===== src/rtl/mema_read_sequencer.sv =====
// mema_read_sequencer
//
// Streams a block of memA rows to a bank of row-by-vector modules. For each
// row it pulses read_preprocess with the row address, waits long enough for
// the memA chunk counters to run through the longest module segment, then
// waits until every consumer reports ready before issuing the next row.
//
// Ports
//   clk                 rising-edge clock
//   reset_n             asynchronous active-low reset
//   start               one-cycle pulse; accepted only while idle
//   start_address[31:0] memA address of the first row
//   no_of_rows[31:0]    number of rows in the run (0 finishes at once)
//   row_lengths         per-module element counts, module m at [32*(m+1)-1 -: 32]
//   I_am_ready          per-module consumer ready flags
//   memA_read_address   row address presented to memA
//   read_preprocess     one-cycle strobe starting the memA chunk counters
//   no_of_multiples     per-module chunk counts, same packing as row_lengths
//   busy                high from start acceptance until the done cycle
//   done                one-cycle end-of-run pulse
module mema_read_sequencer #(
  parameter int no_of_row_by_vector_modules = 4,
  parameter int no_of_units                 = 8,   // must be a power of two
  parameter int no_of_elements_on_col_nos   = 20
) (
  input  logic                                      clk,
  input  logic                                      reset_n,
  input  logic                                      start,
  input  logic [31:0]                               start_address,
  input  logic [31:0]                               no_of_rows,
  input  logic [32*no_of_row_by_vector_modules-1:0] row_lengths,
  input  logic [no_of_row_by_vector_modules-1:0]    I_am_ready,
  output logic [31:0]                               memA_read_address,
  output logic                                      read_preprocess,
  output logic [32*no_of_row_by_vector_modules-1:0] no_of_multiples,
  output logic                                      busy,
  output logic                                      done
);

  localparam int          N          = no_of_row_by_vector_modules;
  localparam int          unit_shift = $clog2(no_of_units);
  localparam logic [31:0] unit_mask  = 32'(no_of_units - 1);
  localparam logic [31:0] max_len    = 32'(no_of_elements_on_col_nos);

  typedef enum logic [2:0] {
    IDLE,
    LOAD,
    ISSUE,
    STREAM,
    WAIT_READY,
    FINISH
  } state_t;

  state_t              state_q, state_d;
  logic [31:0]         start_q;
  logic [31:0]         rows_q;
  logic [32*N-1:0]     len_q;
  logic [31:0]         row_cnt_q;
  logic [31:0]         stream_cnt_q;
  logic [31:0]         addr_q;
  logic [32*N-1:0]     mult_q;
  logic [31:0]         max_mult_q;

  logic [32*N-1:0]     mult_calc;
  logic [31:0]         max_calc;
  logic [31:0]         stream_last;
  logic                all_ready;
  logic                last_row;

  // Chunks needed for one module segment: ceil(len/no_of_units), with the
  // length clamped to the segment capacity. An empty segment still costs one
  // chunk step in the memA counters, hence the floor of 1.
  function automatic logic [31:0] chunks(input logic [31:0] len);
    logic [31:0] eff;
    eff = (len > max_len) ? max_len : len;
    if (eff == 32'd0) return 32'd1;
    return (eff >> unit_shift) + {31'd0, |(eff & unit_mask)};
  endfunction

  // NOTE: every variable assigned in an always_comb gets a default at the top
  // of the block, so no path leaves it unassigned and no latch is inferred.
  always_comb begin
    mult_calc = '0;
    max_calc  = '0;
    for (int m = 0; m < N; m++) begin
      mult_calc[32*m +: 32] = chunks(len_q[32*m +: 32]);
      if (mult_calc[32*m +: 32] > max_calc) max_calc = mult_calc[32*m +: 32];
    end
  end

  // STREAM occupies 2*max_mult+2 cycles; the counter starts at 0.
  assign stream_last = {max_mult_q[30:0], 1'b0} + 32'd1;
  assign all_ready   = &I_am_ready;
  assign last_row    = (row_cnt_q == rows_q - 32'd1);

  always_comb begin
    state_d = state_q;
    unique case (state_q)
      IDLE:       if (start) state_d = LOAD;
      LOAD:       state_d = (rows_q == 32'd0) ? FINISH : ISSUE;
      ISSUE:      state_d = STREAM;
      STREAM:     if (stream_cnt_q == stream_last) state_d = WAIT_READY;
      WAIT_READY: if (all_ready) state_d = last_row ? FINISH : ISSUE;
      FINISH:     state_d = IDLE;
      default:    state_d = IDLE;
    endcase
  end

  // NOTE: sequential state uses non-blocking assignments so every register
  // samples the values from before the edge, independent of statement order.
  always_ff @(posedge clk or negedge reset_n) begin
    if (!reset_n) begin
      state_q <= IDLE;
    end else begin
      state_q <= state_d;
    end
  end

  always_ff @(posedge clk or negedge reset_n) begin
    if (!reset_n) begin
      start_q      <= '0;
      rows_q       <= '0;
      len_q        <= '0;
      row_cnt_q    <= '0;
      stream_cnt_q <= '0;
      addr_q       <= '0;
      mult_q       <= '0;
      max_mult_q   <= '0;
    end else begin
      unique case (state_q)
        IDLE: begin
          if (start) begin
            start_q <= start_address;
            rows_q  <= no_of_rows;
            len_q   <= row_lengths;
          end
        end
        LOAD: begin
          // Chunk counts are written only here, so they hold until the next
          // accepted run reaches LOAD again.
          mult_q     <= mult_calc;
          max_mult_q <= max_calc;
          row_cnt_q  <= '0;
          if (rows_q != 32'd0) addr_q <= start_q;
        end
        ISSUE: begin
          stream_cnt_q <= '0;
        end
        STREAM: begin
          stream_cnt_q <= stream_cnt_q + 32'd1;
        end
        WAIT_READY: begin
          // The address register is loaded on the way into ISSUE so it is
          // already valid while read_preprocess is high. 32-bit wrap intended.
          if (all_ready && !last_row) begin
            row_cnt_q <= row_cnt_q + 32'd1;
            addr_q    <= start_q + row_cnt_q + 32'd1;
          end
        end
        default: ;
      endcase
    end
  end

  assign memA_read_address = addr_q;
  assign no_of_multiples   = mult_q;
  assign read_preprocess   = (state_q == ISSUE);
  assign done              = (state_q == FINISH);
  assign busy              = (state_q == LOAD) || (state_q == ISSUE) ||
                             (state_q == STREAM) || (state_q == WAIT_READY);

endmodule


===== config.mk =====
export PLATFORM = ihp-sg13g2
export DESIGN_NAME = mema_read_sequencer
export DESIGN_NICKNAME = d
export VERILOG_FILES = /design/src/rtl/mema_read_sequencer.sv
export SDC_FILE = /design/constraint.sdc
export NUM_CORES = 1
export LEC_CHECK = 0
export BUFFER_PORTS_ARGS = -buffer_cell sg13g2_buf_2
export CAP_MARGIN = 20
export CORE_ASPECT_RATIO = 1.75
export CORE_MARGIN = 17
export CORE_UTILIZATION = 40
export CTS_CLUSTER_DIAMETER = 50
export DETAILED_ROUTE_END_ITERATION = 7
export GPL_TIMING_DRIVEN = 0
export PLACE_DENSITY = 0.6
export REMOVE_ABC_BUFFERS = 1
export SLEW_MARGIN = 20
export SYNTH_ARGS = -nofsm -noshare
export SYNTH_HDL_FRONTEND = slang
export SYNTH_SLANG_ARGS = --single-unit
export TNS_END_PERCENT = 10

===== constraint.sdc =====
create_clock -name clk -period 3.4 [get_ports clk]
set_input_delay 0.68 -clock clk [delete_from_list [all_inputs] [get_ports clk]]
set_output_delay 0.68 -clock clk [all_outputs]
set_load 0.02 [all_outputs]

===== ihp-sg13g2_excerpts/config.mk =====
# Some lines of ihp-sg13g2/config.mk
# The design's config.mk overrides what is set with ?=.
export DONT_USE_CELLS += \
sg13g2_lgcp_1 \
sg13g2_sighold \
sg13g2_slgcp_1 \
sg13g2_dfrbp_2
export IO_PLACER_V ?= Metal2
export IO_PLACER_H ?= Metal3
export MIN_ROUTING_LAYER    ?= Metal2
export MAX_ROUTING_LAYER    ?= Metal5

===== ihp-sg13g2_excerpts/tech.lef =====
# Some lines of ihp-sg13g2/lef/sg13g2_tech.lef
LAYER Metal1
  TYPE ROUTING ;
  DIRECTION HORIZONTAL ;
  PITCH 0.42 ;
  WIDTH 0.16 ;
END Metal1
LAYER Metal2
  TYPE ROUTING ;
  DIRECTION VERTICAL ;
  PITCH 0.48 ;
  WIDTH 0.20 ;
END Metal2
LAYER Metal3
  TYPE ROUTING ;
  DIRECTION HORIZONTAL ;
  PITCH 0.42 ;
  WIDTH 0.20 ;
END Metal3
LAYER Metal4
  TYPE ROUTING ;
  DIRECTION VERTICAL ;
  PITCH 0.48 ;
  WIDTH 0.20 ;
END Metal4
LAYER Metal5
  TYPE ROUTING ;
  DIRECTION HORIZONTAL ;
  PITCH 0.42 ;
  WIDTH 0.20 ;
END Metal5
# Some lines of ihp-sg13g2/lef/sg13g2_stdcell.lef
SITE CoreSite
  CLASS CORE ;
  SIZE 0.48 BY 3.78 ;
END CoreSite

===== ihp-sg13g2_excerpts/setRC.tcl =====
# Some lines of ihp-sg13g2/setRC.tcl
# Resistance in kohm and capacitance in pF, per um of wire. Final timing uses extracted values instead.
set_layer_rc -layer Metal2 -resistance 2.53519E-03 -capacitance 1.69121E-04
set_layer_rc -layer Metal3 -resistance 1.54329E-03 -capacitance 1.82832E-04
set_layer_rc -layer Metal4 -resistance 6.31424E-04 -capacitance 1.66454E-04
set_layer_rc -layer Metal5 -resistance 6.84051E-04 -capacitance 8.57431E-05
set_wire_rc -signal -resistance 2.07259E-03 -capacitance 1.73072E-04
set_wire_rc -clock -resistance 2.48603E-03 -capacitance 1.44812E-04

===== ihp-sg13g2_excerpts/cells.lib =====
/* Excerpt of the cell library that the flow read, with its values unchanged. It holds, for a
   selection of cell families, the type with the most instances after synthesis. Some cells of the
   worst setup path after layout are included. Delay tables are given for some arcs of that path,
   cut to the rows and columns near its slews and loads. Of an arc's conditions, only those that set
   its delay on the path are kept. Other cells, attributes and tables are omitted. */
/* ihp-sg13g2/lib/sg13g2_stdcell_typ_1p20V_25C.lib */
library (sg13g2_stdcell_typ_1p20V_25C) {
  delay_model : table_lookup;
  capacitive_load_unit (1,pf);
  leakage_power_unit : "1pW";
  time_unit : "1ns";
  voltage_unit : "1V";
  nom_temperature : 25;
  nom_voltage : 1.2;
  operating_conditions (sg13g2_stdcell_typ_1p20V_25C) {
    process : 1;
    temperature : 25;
    voltage : 1.2;
  }
  lu_table_template (TIMING_DELAY_7x7ds1) {
    variable_1 : input_net_transition;
    variable_2 : total_output_net_capacitance;
  }
  cell (sg13g2_a21o_1) {
    area : 12.7008;
    pin (X) {
      direction : "output";
      function : "((A1*A2)+B1)";
      timing () {
        related_pin : "B1";
        timing_sense : positive_unate;
        timing_type : combinational;
        when : "(A1 * !A2)";
        cell_fall (TIMING_DELAY_7x7ds1) {
          index_1 ("0.0186, 0.0966, 0.174");
          index_2 ("0.001, 0.0234");
          values ( \
            "0.0901402, 0.154753", \
            "0.12255, 0.187535", \
            "0.146158, 0.212662" \
          );
        }
      }
    }
    pin (A1) {
      direction : "input";
      capacitance : 0.00271758;
    }
    pin (A2) {
      direction : "input";
      capacitance : 0.00280734;
    }
    pin (B1) {
      direction : "input";
      capacitance : 0.00263163;
    }
  }
  cell (sg13g2_buf_1) {
    area : 7.2576;
    cell_leakage_power : 110.317;
    pin (X) {
      direction : "output";
      function : "A";
    }
    pin (A) {
      direction : "input";
      capacitance : 0.00226339;
    }
  }
  cell (sg13g2_buf_4) {
    area : 14.5152;
    pin (X) {
      direction : "output";
      function : "A";
      timing () {
        related_pin : "A";
        timing_sense : positive_unate;
        timing_type : combinational;
        cell_rise (TIMING_DELAY_7x7ds1) {
          index_1 ("0.0186, 0.0966, 0.174, 0.3294");
          index_2 ("0.001, 0.0936, 0.156");
          values ( \
            "0.0708627, 0.146472, 0.190494", \
            "0.112562, 0.189354, 0.233147", \
            "0.142069, 0.221334, 0.264958", \
            "0.186016, 0.270647, 0.313167" \
          );
        }
      }
    }
    pin (A) {
      direction : "input";
      capacitance : 0.00370215;
    }
  }
  cell (sg13g2_dfrbpq_1) {
    area : 48.9888;
    cell_leakage_power : 510.516;
    pin (Q) {
      direction : "output";
      function : "IQ";
      timing () {
        related_pin : "CLK";
        timing_sense : non_unate;
        timing_type : rising_edge;
        cell_fall (TIMING_DELAY_7x7ds1) {
          index_1 ("0.0186, 0.0966, 0.174");
          index_2 ("0.001, 0.0234");
          values ( \
            "0.154285, 0.209118", \
            "0.191894, 0.246853", \
            "0.217177, 0.272107" \
          );
        }
      }
    }
    pin (CLK) {
      direction : "input";
      capacitance : 0.00276968;
    }
    pin (D) {
      direction : "input";
      capacitance : 0.00141962;
    }
    pin (RESET_B) {
      direction : "input";
      capacitance : 0.00508666;
    }
    ff (IQ,IQN) {
      clear : "RESET_B'";
      clocked_on : "CLK";
      next_state : "D";
    }
  }
  cell (sg13g2_mux2_1) {
    area : 18.144;
    cell_leakage_power : 246.339;
    pin (X) {
      direction : "output";
      function : "(!S*A0)+(S*A1)";
    }
    pin (A0) {
      direction : "input";
      capacitance : 0.00278055;
    }
    pin (A1) {
      direction : "input";
      capacitance : 0.00288461;
    }
    pin (S) {
      direction : "input";
      capacitance : 0.00505031;
    }
  }
  cell (sg13g2_nand2_1) {
    area : 7.2576;
    cell_leakage_power : 81.2456;
    pin (Y) {
      direction : "output";
      function : "!(A*B)";
    }
    pin (A) {
      direction : "input";
      capacitance : 0.00288593;
    }
    pin (B) {
      direction : "input";
      capacitance : 0.00297812;
    }
  }
  cell (sg13g2_nand3_1) {
    area : 9.072;
    pin (Y) {
      direction : "output";
      function : "!(A*B*C)";
      timing () {
        related_pin : "A";
        timing_sense : negative_unate;
        timing_type : combinational;
        cell_fall (TIMING_DELAY_7x7ds1) {
          index_1 ("0.0186, 0.0966, 0.174");
          index_2 ("0.001, 0.0234");
          values ( \
            "0.0439296, 0.180243", \
            "0.0694206, 0.217081", \
            "0.0856332, 0.252329" \
          );
        }
      }
    }
    pin (A) {
      direction : "input";
      capacitance : 0.00287977;
    }
    pin (B) {
      direction : "input";
      capacitance : 0.00300949;
    }
    pin (C) {
      direction : "input";
      capacitance : 0.00297917;
    }
  }
  cell (sg13g2_nor4_2) {
    area : 21.7728;
    pin (Y) {
      direction : "output";
      function : "!(A+B+C+D)";
      timing () {
        related_pin : "B";
        timing_sense : negative_unate;
        timing_type : combinational;
        cell_rise (TIMING_DELAY_7x7ds1) {
          index_1 ("0.0186, 0.0966");
          index_2 ("0.001, 0.0468");
          values ( \
            "0.106402, 0.381209", \
            "0.131772, 0.407908" \
          );
        }
      }
    }
    pin (A) {
      direction : "input";
      capacitance : 0.00575888;
    }
    pin (B) {
      direction : "input";
      capacitance : 0.00571716;
    }
    pin (C) {
      direction : "input";
      capacitance : 0.00567206;
    }
    pin (D) {
      direction : "input";
      capacitance : 0.00553397;
    }
  }
  cell (sg13g2_o21ai_1) {
    area : 9.072;
    cell_leakage_power : 126.64;
    pin (Y) {
      direction : "output";
      function : "!((A1+A2)*B1)";
      timing () {
        related_pin : "A2";
        timing_sense : negative_unate;
        timing_type : combinational;
        cell_rise (TIMING_DELAY_7x7ds1) {
          index_1 ("0.0186, 0.0966, 0.174");
          index_2 ("0.001, 0.0234");
          values ( \
            "0.0584838, 0.216364", \
            "0.0878974, 0.251992", \
            "0.108542, 0.286795" \
          );
        }
      }
    }
    pin (A1) {
      direction : "input";
      capacitance : 0.00337155;
    }
    pin (A2) {
      direction : "input";
      capacitance : 0.0033406;
    }
    pin (B1) {
      direction : "input";
      capacitance : 0.00320963;
    }
  }
  cell (sg13g2_or2_2) {
    area : 10.8864;
    pin (X) {
      direction : "output";
      function : "(A+B)";
      timing () {
        related_pin : "A";
        timing_sense : positive_unate;
        timing_type : combinational;
        cell_rise (TIMING_DELAY_7x7ds1) {
          index_1 ("0.0186, 0.0966");
          index_2 ("0.001, 0.0468");
          values ( \
            "0.0665774, 0.138187", \
            "0.108122, 0.1805" \
          );
        }
      }
    }
    pin (A) {
      direction : "input";
      capacitance : 0.00245609;
    }
    pin (B) {
      direction : "input";
      capacitance : 0.00228363;
    }
  }
}

The excerpt's cells in the synthesized netlist --
Cells by type:
- dfrbpq_1 | number 301, area of all instances 14745.6 um^2
- buf_1 | number 257, area of all instances 1865.2 um^2
- mux2_1 | number 220, area of all instances 3991.7 um^2
- o21ai_1 | number 134, area of all instances 1215.6 um^2
- nand2_1 | number 105, area of all instances 762.0 um^2
- nand3_1 | number 43, area of all instances 390.1 um^2
- a21o_1 | number 41, area of all instances 520.7 um^2
- buf_4 | number 21, area of all instances 304.8 um^2
- nor4_2 | number 3, area of all instances 65.3 um^2
- other types (28) | number 657, area of all instances 6720.7 um^2
- all cells | number 1782, area of all instances 30581.9 um^2

Worst setup path after layout, arc by arc --
Loads are pin plus wire capacitance. Wire resistance can move a delay away from a plain table lookup.
Start of the path: path type register to register, launch clock arrival 0.2767 ns
Arc by arc:
- dfrbpq_1 | timing arc CLK to Q, edge in and out rise to fall, input wire delay 0.0000 ns, input transition 0.0238 ns, output load 0.0192 pF, cell delay 0.2012 ns
- nor4_2 | timing arc B to Y, edge in and out fall to rise, input wire delay 0.0002 ns, input transition 0.0666 ns, output load 0.0106 pF, cell delay 0.1795 ns
- nand4_1 | timing arc C to Y, edge in and out rise to fall, input wire delay 0.0001 ns, input transition 0.1488 ns, output load 0.0052 pF, cell delay 0.1520 ns
- buf_4 | timing arc A to X, edge in and out fall to fall, input wire delay 0.0000 ns, input transition 0.1092 ns, output load 0.0216 pF, cell delay 0.1182 ns
- nor4_2 | timing arc D to Y, edge in and out fall to rise, input wire delay 0.0005 ns, input transition 0.0332 ns, output load 0.0048 pF, cell delay 0.0896 ns
- buf_2 | timing arc A to X, edge in and out rise to rise, input wire delay 0.0001 ns, input transition 0.1050 ns, output load 0.0326 pF, cell delay 0.1450 ns
- buf_2 | timing arc A to X, edge in and out rise to rise, input wire delay 0.0002 ns, input transition 0.0769 ns, output load 0.0335 pF, cell delay 0.1340 ns
- nand3_1 | timing arc A to Y, edge in and out rise to fall, input wire delay 0.0008 ns, input transition 0.0782 ns, output load 0.0064 pF, cell delay 0.0981 ns
- mux2_1 | timing arc S to X, edge in and out fall to rise, input wire delay 0.0001 ns, input transition 0.0998 ns, output load 0.0163 pF, cell delay 0.1970 ns
- nand4_1 | timing arc C to Y, edge in and out rise to fall, input wire delay 0.0004 ns, input transition 0.0806 ns, output load 0.0046 pF, cell delay 0.1288 ns
- a21oi_1 | timing arc B1 to Y, edge in and out fall to rise, input wire delay 0.0000 ns, input transition 0.1094 ns, output load 0.0085 pF, cell delay 0.1227 ns
- nand4_1 | timing arc C to Y, edge in and out rise to fall, input wire delay 0.0001 ns, input transition 0.1048 ns, output load 0.0076 pF, cell delay 0.1611 ns
- buf_1 | timing arc A to X, edge in and out fall to fall, input wire delay 0.0001 ns, input transition 0.1345 ns, output load 0.0070 pF, cell delay 0.1104 ns
- buf_4 | timing arc A to X, edge in and out fall to fall, input wire delay 0.0001 ns, input transition 0.0340 ns, output load 0.0553 pF, cell delay 0.1066 ns
- buf_4 | timing arc A to X, edge in and out fall to fall, input wire delay 0.0001 ns, input transition 0.0561 ns, output load 0.0465 pF, cell delay 0.1119 ns
- o21ai_1 | timing arc A2 to Y, edge in and out fall to rise, input wire delay 0.0004 ns, input transition 0.0496 ns, output load 0.0142 pF, cell delay 0.1645 ns
- buf_4 | timing arc A to X, edge in and out rise to rise, input wire delay 0.0003 ns, input transition 0.1756 ns, output load 0.0350 pF, cell delay 0.1711 ns
- or2_2 | timing arc A to X, edge in and out rise to rise, input wire delay 0.0016 ns, input transition 0.0555 ns, output load 0.0200 pF, cell delay 0.1160 ns
- buf_8 | timing arc A to X, edge in and out rise to rise, input wire delay 0.0003 ns, input transition 0.0580 ns, output load 0.0320 pF, cell delay 0.0868 ns
- buf_8 | timing arc A to X, edge in and out rise to rise, input wire delay 0.0015 ns, input transition 0.0302 ns, output load 0.0689 pF, cell delay 0.0876 ns
- buf_4 | timing arc A to X, edge in and out rise to rise, input wire delay 0.0020 ns, input transition 0.0462 ns, output load 0.0220 pF, cell delay 0.1028 ns
- buf_4 | timing arc A to X, edge in and out rise to rise, input wire delay 0.0003 ns, input transition 0.0388 ns, output load 0.0349 pF, cell delay 0.1090 ns
- a221oi_1 | timing arc C1 to Y, edge in and out rise to fall, input wire delay 0.0005 ns, input transition 0.0502 ns, output load 0.0041 pF, cell delay 0.0437 ns
- a21o_1 | timing arc B1 to X, edge in and out fall to fall, input wire delay 0.0000 ns, input transition 0.1258 ns, output load 0.0048 pF, cell delay 0.1427 ns
End of the path: data arrival time 3.3668 ns, data required time 3.5625 ns, path slack 0.1957 ns

==> impl_metrics.yaml <==
critical_path:
  cp_common_cell: "buf_4"
  worstSetupStartpointType: "register"
  required_ns: 3.56
  cp_slowest_cell: "dfrbpq_1"
  cp_cell_sequence: "nor4_2, nand4_1, buf_4, nor4_2, buf_2, buf_2, nand3_1, mux2_1, nand4_1, a21oi_1, nand4_1, buf_1, buf_4, buf_4, o21ai_1, buf_4, or2_2, buf_8, buf_8, buf_4, buf_4, a221oi_1, a21o_1"
  critPathArrivalTime_ns: 3.37
  crit_path_max_incr_delay_ns: 0.20
  critPathKind: "reg2reg"
  path_max_fanout: 8
  worstSetupEndpointType: "register"
  cp_top_family: "buffers and inverters"
  critical_path_buf_inv_count: 11
logic_synthesis:
  synthSimpleGateAreaFrac_pct: 14.5
  yosysTopAreaCell: "dfrbpq_1"
  synth_comb_area_leader: "simple AND/OR/NAND/NOR gates"
  syn-cell-area_um2: 30600
  synth_cell_types: 37
  ys_warn_count: 1
  synthMuxAreaShare_pct: 13.1
  yosysTopAreaCellShare_pct: 48.2
  synth_area_leaders: "dfrbpq_1 48%, mux2_1 13%, buf_1 6.1%"
  synthXorXnorAreaFrac_pct: 4.32
  seq_area_frac_synth_pct: 48.2
  synthCells: 1782
  syn_avg_cell_area_um2: 17.2
  synth_seq_cells: 301
  synth_compound_area_share_pct: 9.13
pwr:
  clkPwrFrac_pct: 26.1
  swShare_pct: 23.8
  p_sw_uw: 3410
  leakage_uw: 2.75
  p_int_uw: 10900
  power_density_nw_per_um2: 409
  p_seq_share_pct: 52.0
  pwr-share-comb_pct: 21.9
  ir_drop_mv: 4.11
floorplan:
  initial_core_util_pct: 40.5
  die_y_um: 400
  tap_cells: 0
  dieArea_um2: 97200
  row_count: 96
  core_area_um2: 75600
  ios: 362
  die_x_um: 243
timing:
  setup_violations: 0
  worst_pin_slew_ns: 0.409
  max_freq_mhz: 312
  min_period_ns: 3.20
  drv_fanout: 0
  slew_violations: 0
  hold_ws_ns: 0.278
  hold_viol: 0
  setup_tns_ns: 0
  min_period_over_period_pct: 94.2
  slew_headroom_pct: 83.7
  skew_ns: 0.00688
place:
  gp_congestion: 0.568
  dp_cells: 1977
  port_buffers: 241
  place_area_um2: 31900
  dp_hpwl_um: 52100
cells_and_area:
  final_nets: 2263
  fillerInstances: 4419
  layout_common_cells: "300 x dfrbpq_1, 245 x buf_2, 219 x mux2_1"
  final_cell_count_no_fill: 2082
  drive_gt1_share_pct: 16.1
  area_delta_synth_final_pct: 14.6
  post-route-util_pct: 46.4
  final_common_cell: "dfrbpq_1"
  n_antenna_cell: 0
  final_area_um2: 35100
grt:
  metal3_usage_pct: 13.3
  grt_pass1_wl_um: 96900
  use_metal2_pct: 21.8
  busiest_layer: "Metal2"
  grt_use_metal4_pct: 0.259
  antenna_found_initial: 0
  overflow: 0
  grt_pass1_vias: 13200
  grt_max_degree: 9
  track_usage_pct: 8.64
clock_network:
  cts_tree: "built"
  cts_sinks: 301
  clkTransAtPathRegs_ns: 0.02
  cts_max_path_buffers: 3
  ctsHoldBuffers: 0
  clk_latency_ns: 0.28
  cts_buffers: 51
  clock-root-buffer: "buf_16"
  htreeDepth: 3
drt:
  drc: 0
  drt-vias-per-instance: 6.14
  drt_iter0_drc: 617
  antenna_left: 0
  wl_um: 65000
  num_vias: 12800
  drt-pass1-iter-count: 6
  wire_per_inst_um: 31.2
flow_run:
  max-cap-violations: 0
outcome:
  status: "finished clean"
min_path:
  hp-class: "reg2reg"
## final timing paths
kind,slack [ns],startpoint,to,depth (start not counted)
max,0.20,rows_q[9],memA_read_address[6],23
min reg2reg,0.28,memA_read_address[15],memA_read_address[15],2
min in group asynchronous,1.10,reset_n,start_q[4],3
min,0.28,memA_read_address[15],memA_read_address[15],2
max in group asynchronous,1.29,reset_n,len_q[120],7
max reg2reg,0.20,rows_q[9],memA_read_address[6],23
## cell usage after synthesis, drive strengths merged
master and instances:
a21o 41, and2 23, and3 12, or4 5
xnor2 69, dfrbpq 301, a22oi 43, nor2b 18
a221oi 7, buf 326, nor4 48, and4 7
tielo 1, inv 72, nand4 30, or2 8
xor2 22, nand2b 18, nand3b 6, nand3 43
o21ai 134, nand2 106, a21oi 53, mux2 220
nor3 56, or3 7, nor2 106
## sequential cells by signal, summed over array words and instances (netlist names)
signal / flops
no_of_multiples: 8
start_q: 32
stream_cnt_q: 32
state_q: 3
row_cnt_q: 32
len_q: 128
memA_read_address: 32
rows_q: 32
max_mult_q: 2
## per-stage QoR
step	setup slack, ns	power [uW]
after floorplan	-3.96	10400
after global placement	-6.99	11400
after detailed placement	-1.69	10600
after CTS	0.00257	14400
after global routing	-0.0130	15000
final	0.196	14300
## area by class of cell
type	instances	area (um2)	share of cell area, %
Clock buffer	61	2720	7.77
Tie cell	120	871	2.48
Clock inverter	10	59.9	0.171
Inverter	72	392	1.12
Multi-Input combinational cell	1082	12600	35.8
Sequential cell	301	14700	42.1
Timing Repair Buffer	436	3700	10.6
## routing by layer
metal | vias to the layer above | wire [um] | share of wire [%]
Metal1 | 6636 | - | -
Metal2 | 5807 | 34300 | 53
Metal3 | 336 | 28400 | 44
Metal4 | 2 | 2340 | 3.6
Metal5 | - | 17 | 0.026
## timing repair
action | 4_1_cts | 5_1_grt
endpoints found under the setup margin | 63 | 42
gates cloned | 0 | 0
gates resized for setup | 14 | 11
pin swaps | 8 | 7
hold endpoints to repair | 0 | 0
setup buffers | 39 | 6
## power by group through the flow
stage	registers [uW]	clock network, uW	logic, uW
2_1_floorplan	7380	0	2970
3_3_place_gp	7540	0	3850
3_5_place_dp	7500	0	3090
4_1_cts	7470	3780	3130
5_1_grt	7600	3900	3470
6_report	7450	3740	3150
## logic make-up (layout without fill, tap and decap cells)
group | Yosys count | count (layout)
other | 1 | 120
AO/OA/AOI/OAI | 278 | 278
multiplexers | 220 | 220
XOR/XNOR | 91 | 91
flip-flops | 301 | 301
AND/OR/NAND/NOR | 493 | 493
buffers and inverters | 398 | 579
## tightest hold or removal path, cell delays in order, from the launching register on
cell,delay [ns]
dfrbpq_1,0.17
nand2_1,0.03
o21ai_1,0.04
Power figures use the tool's default switching activity.
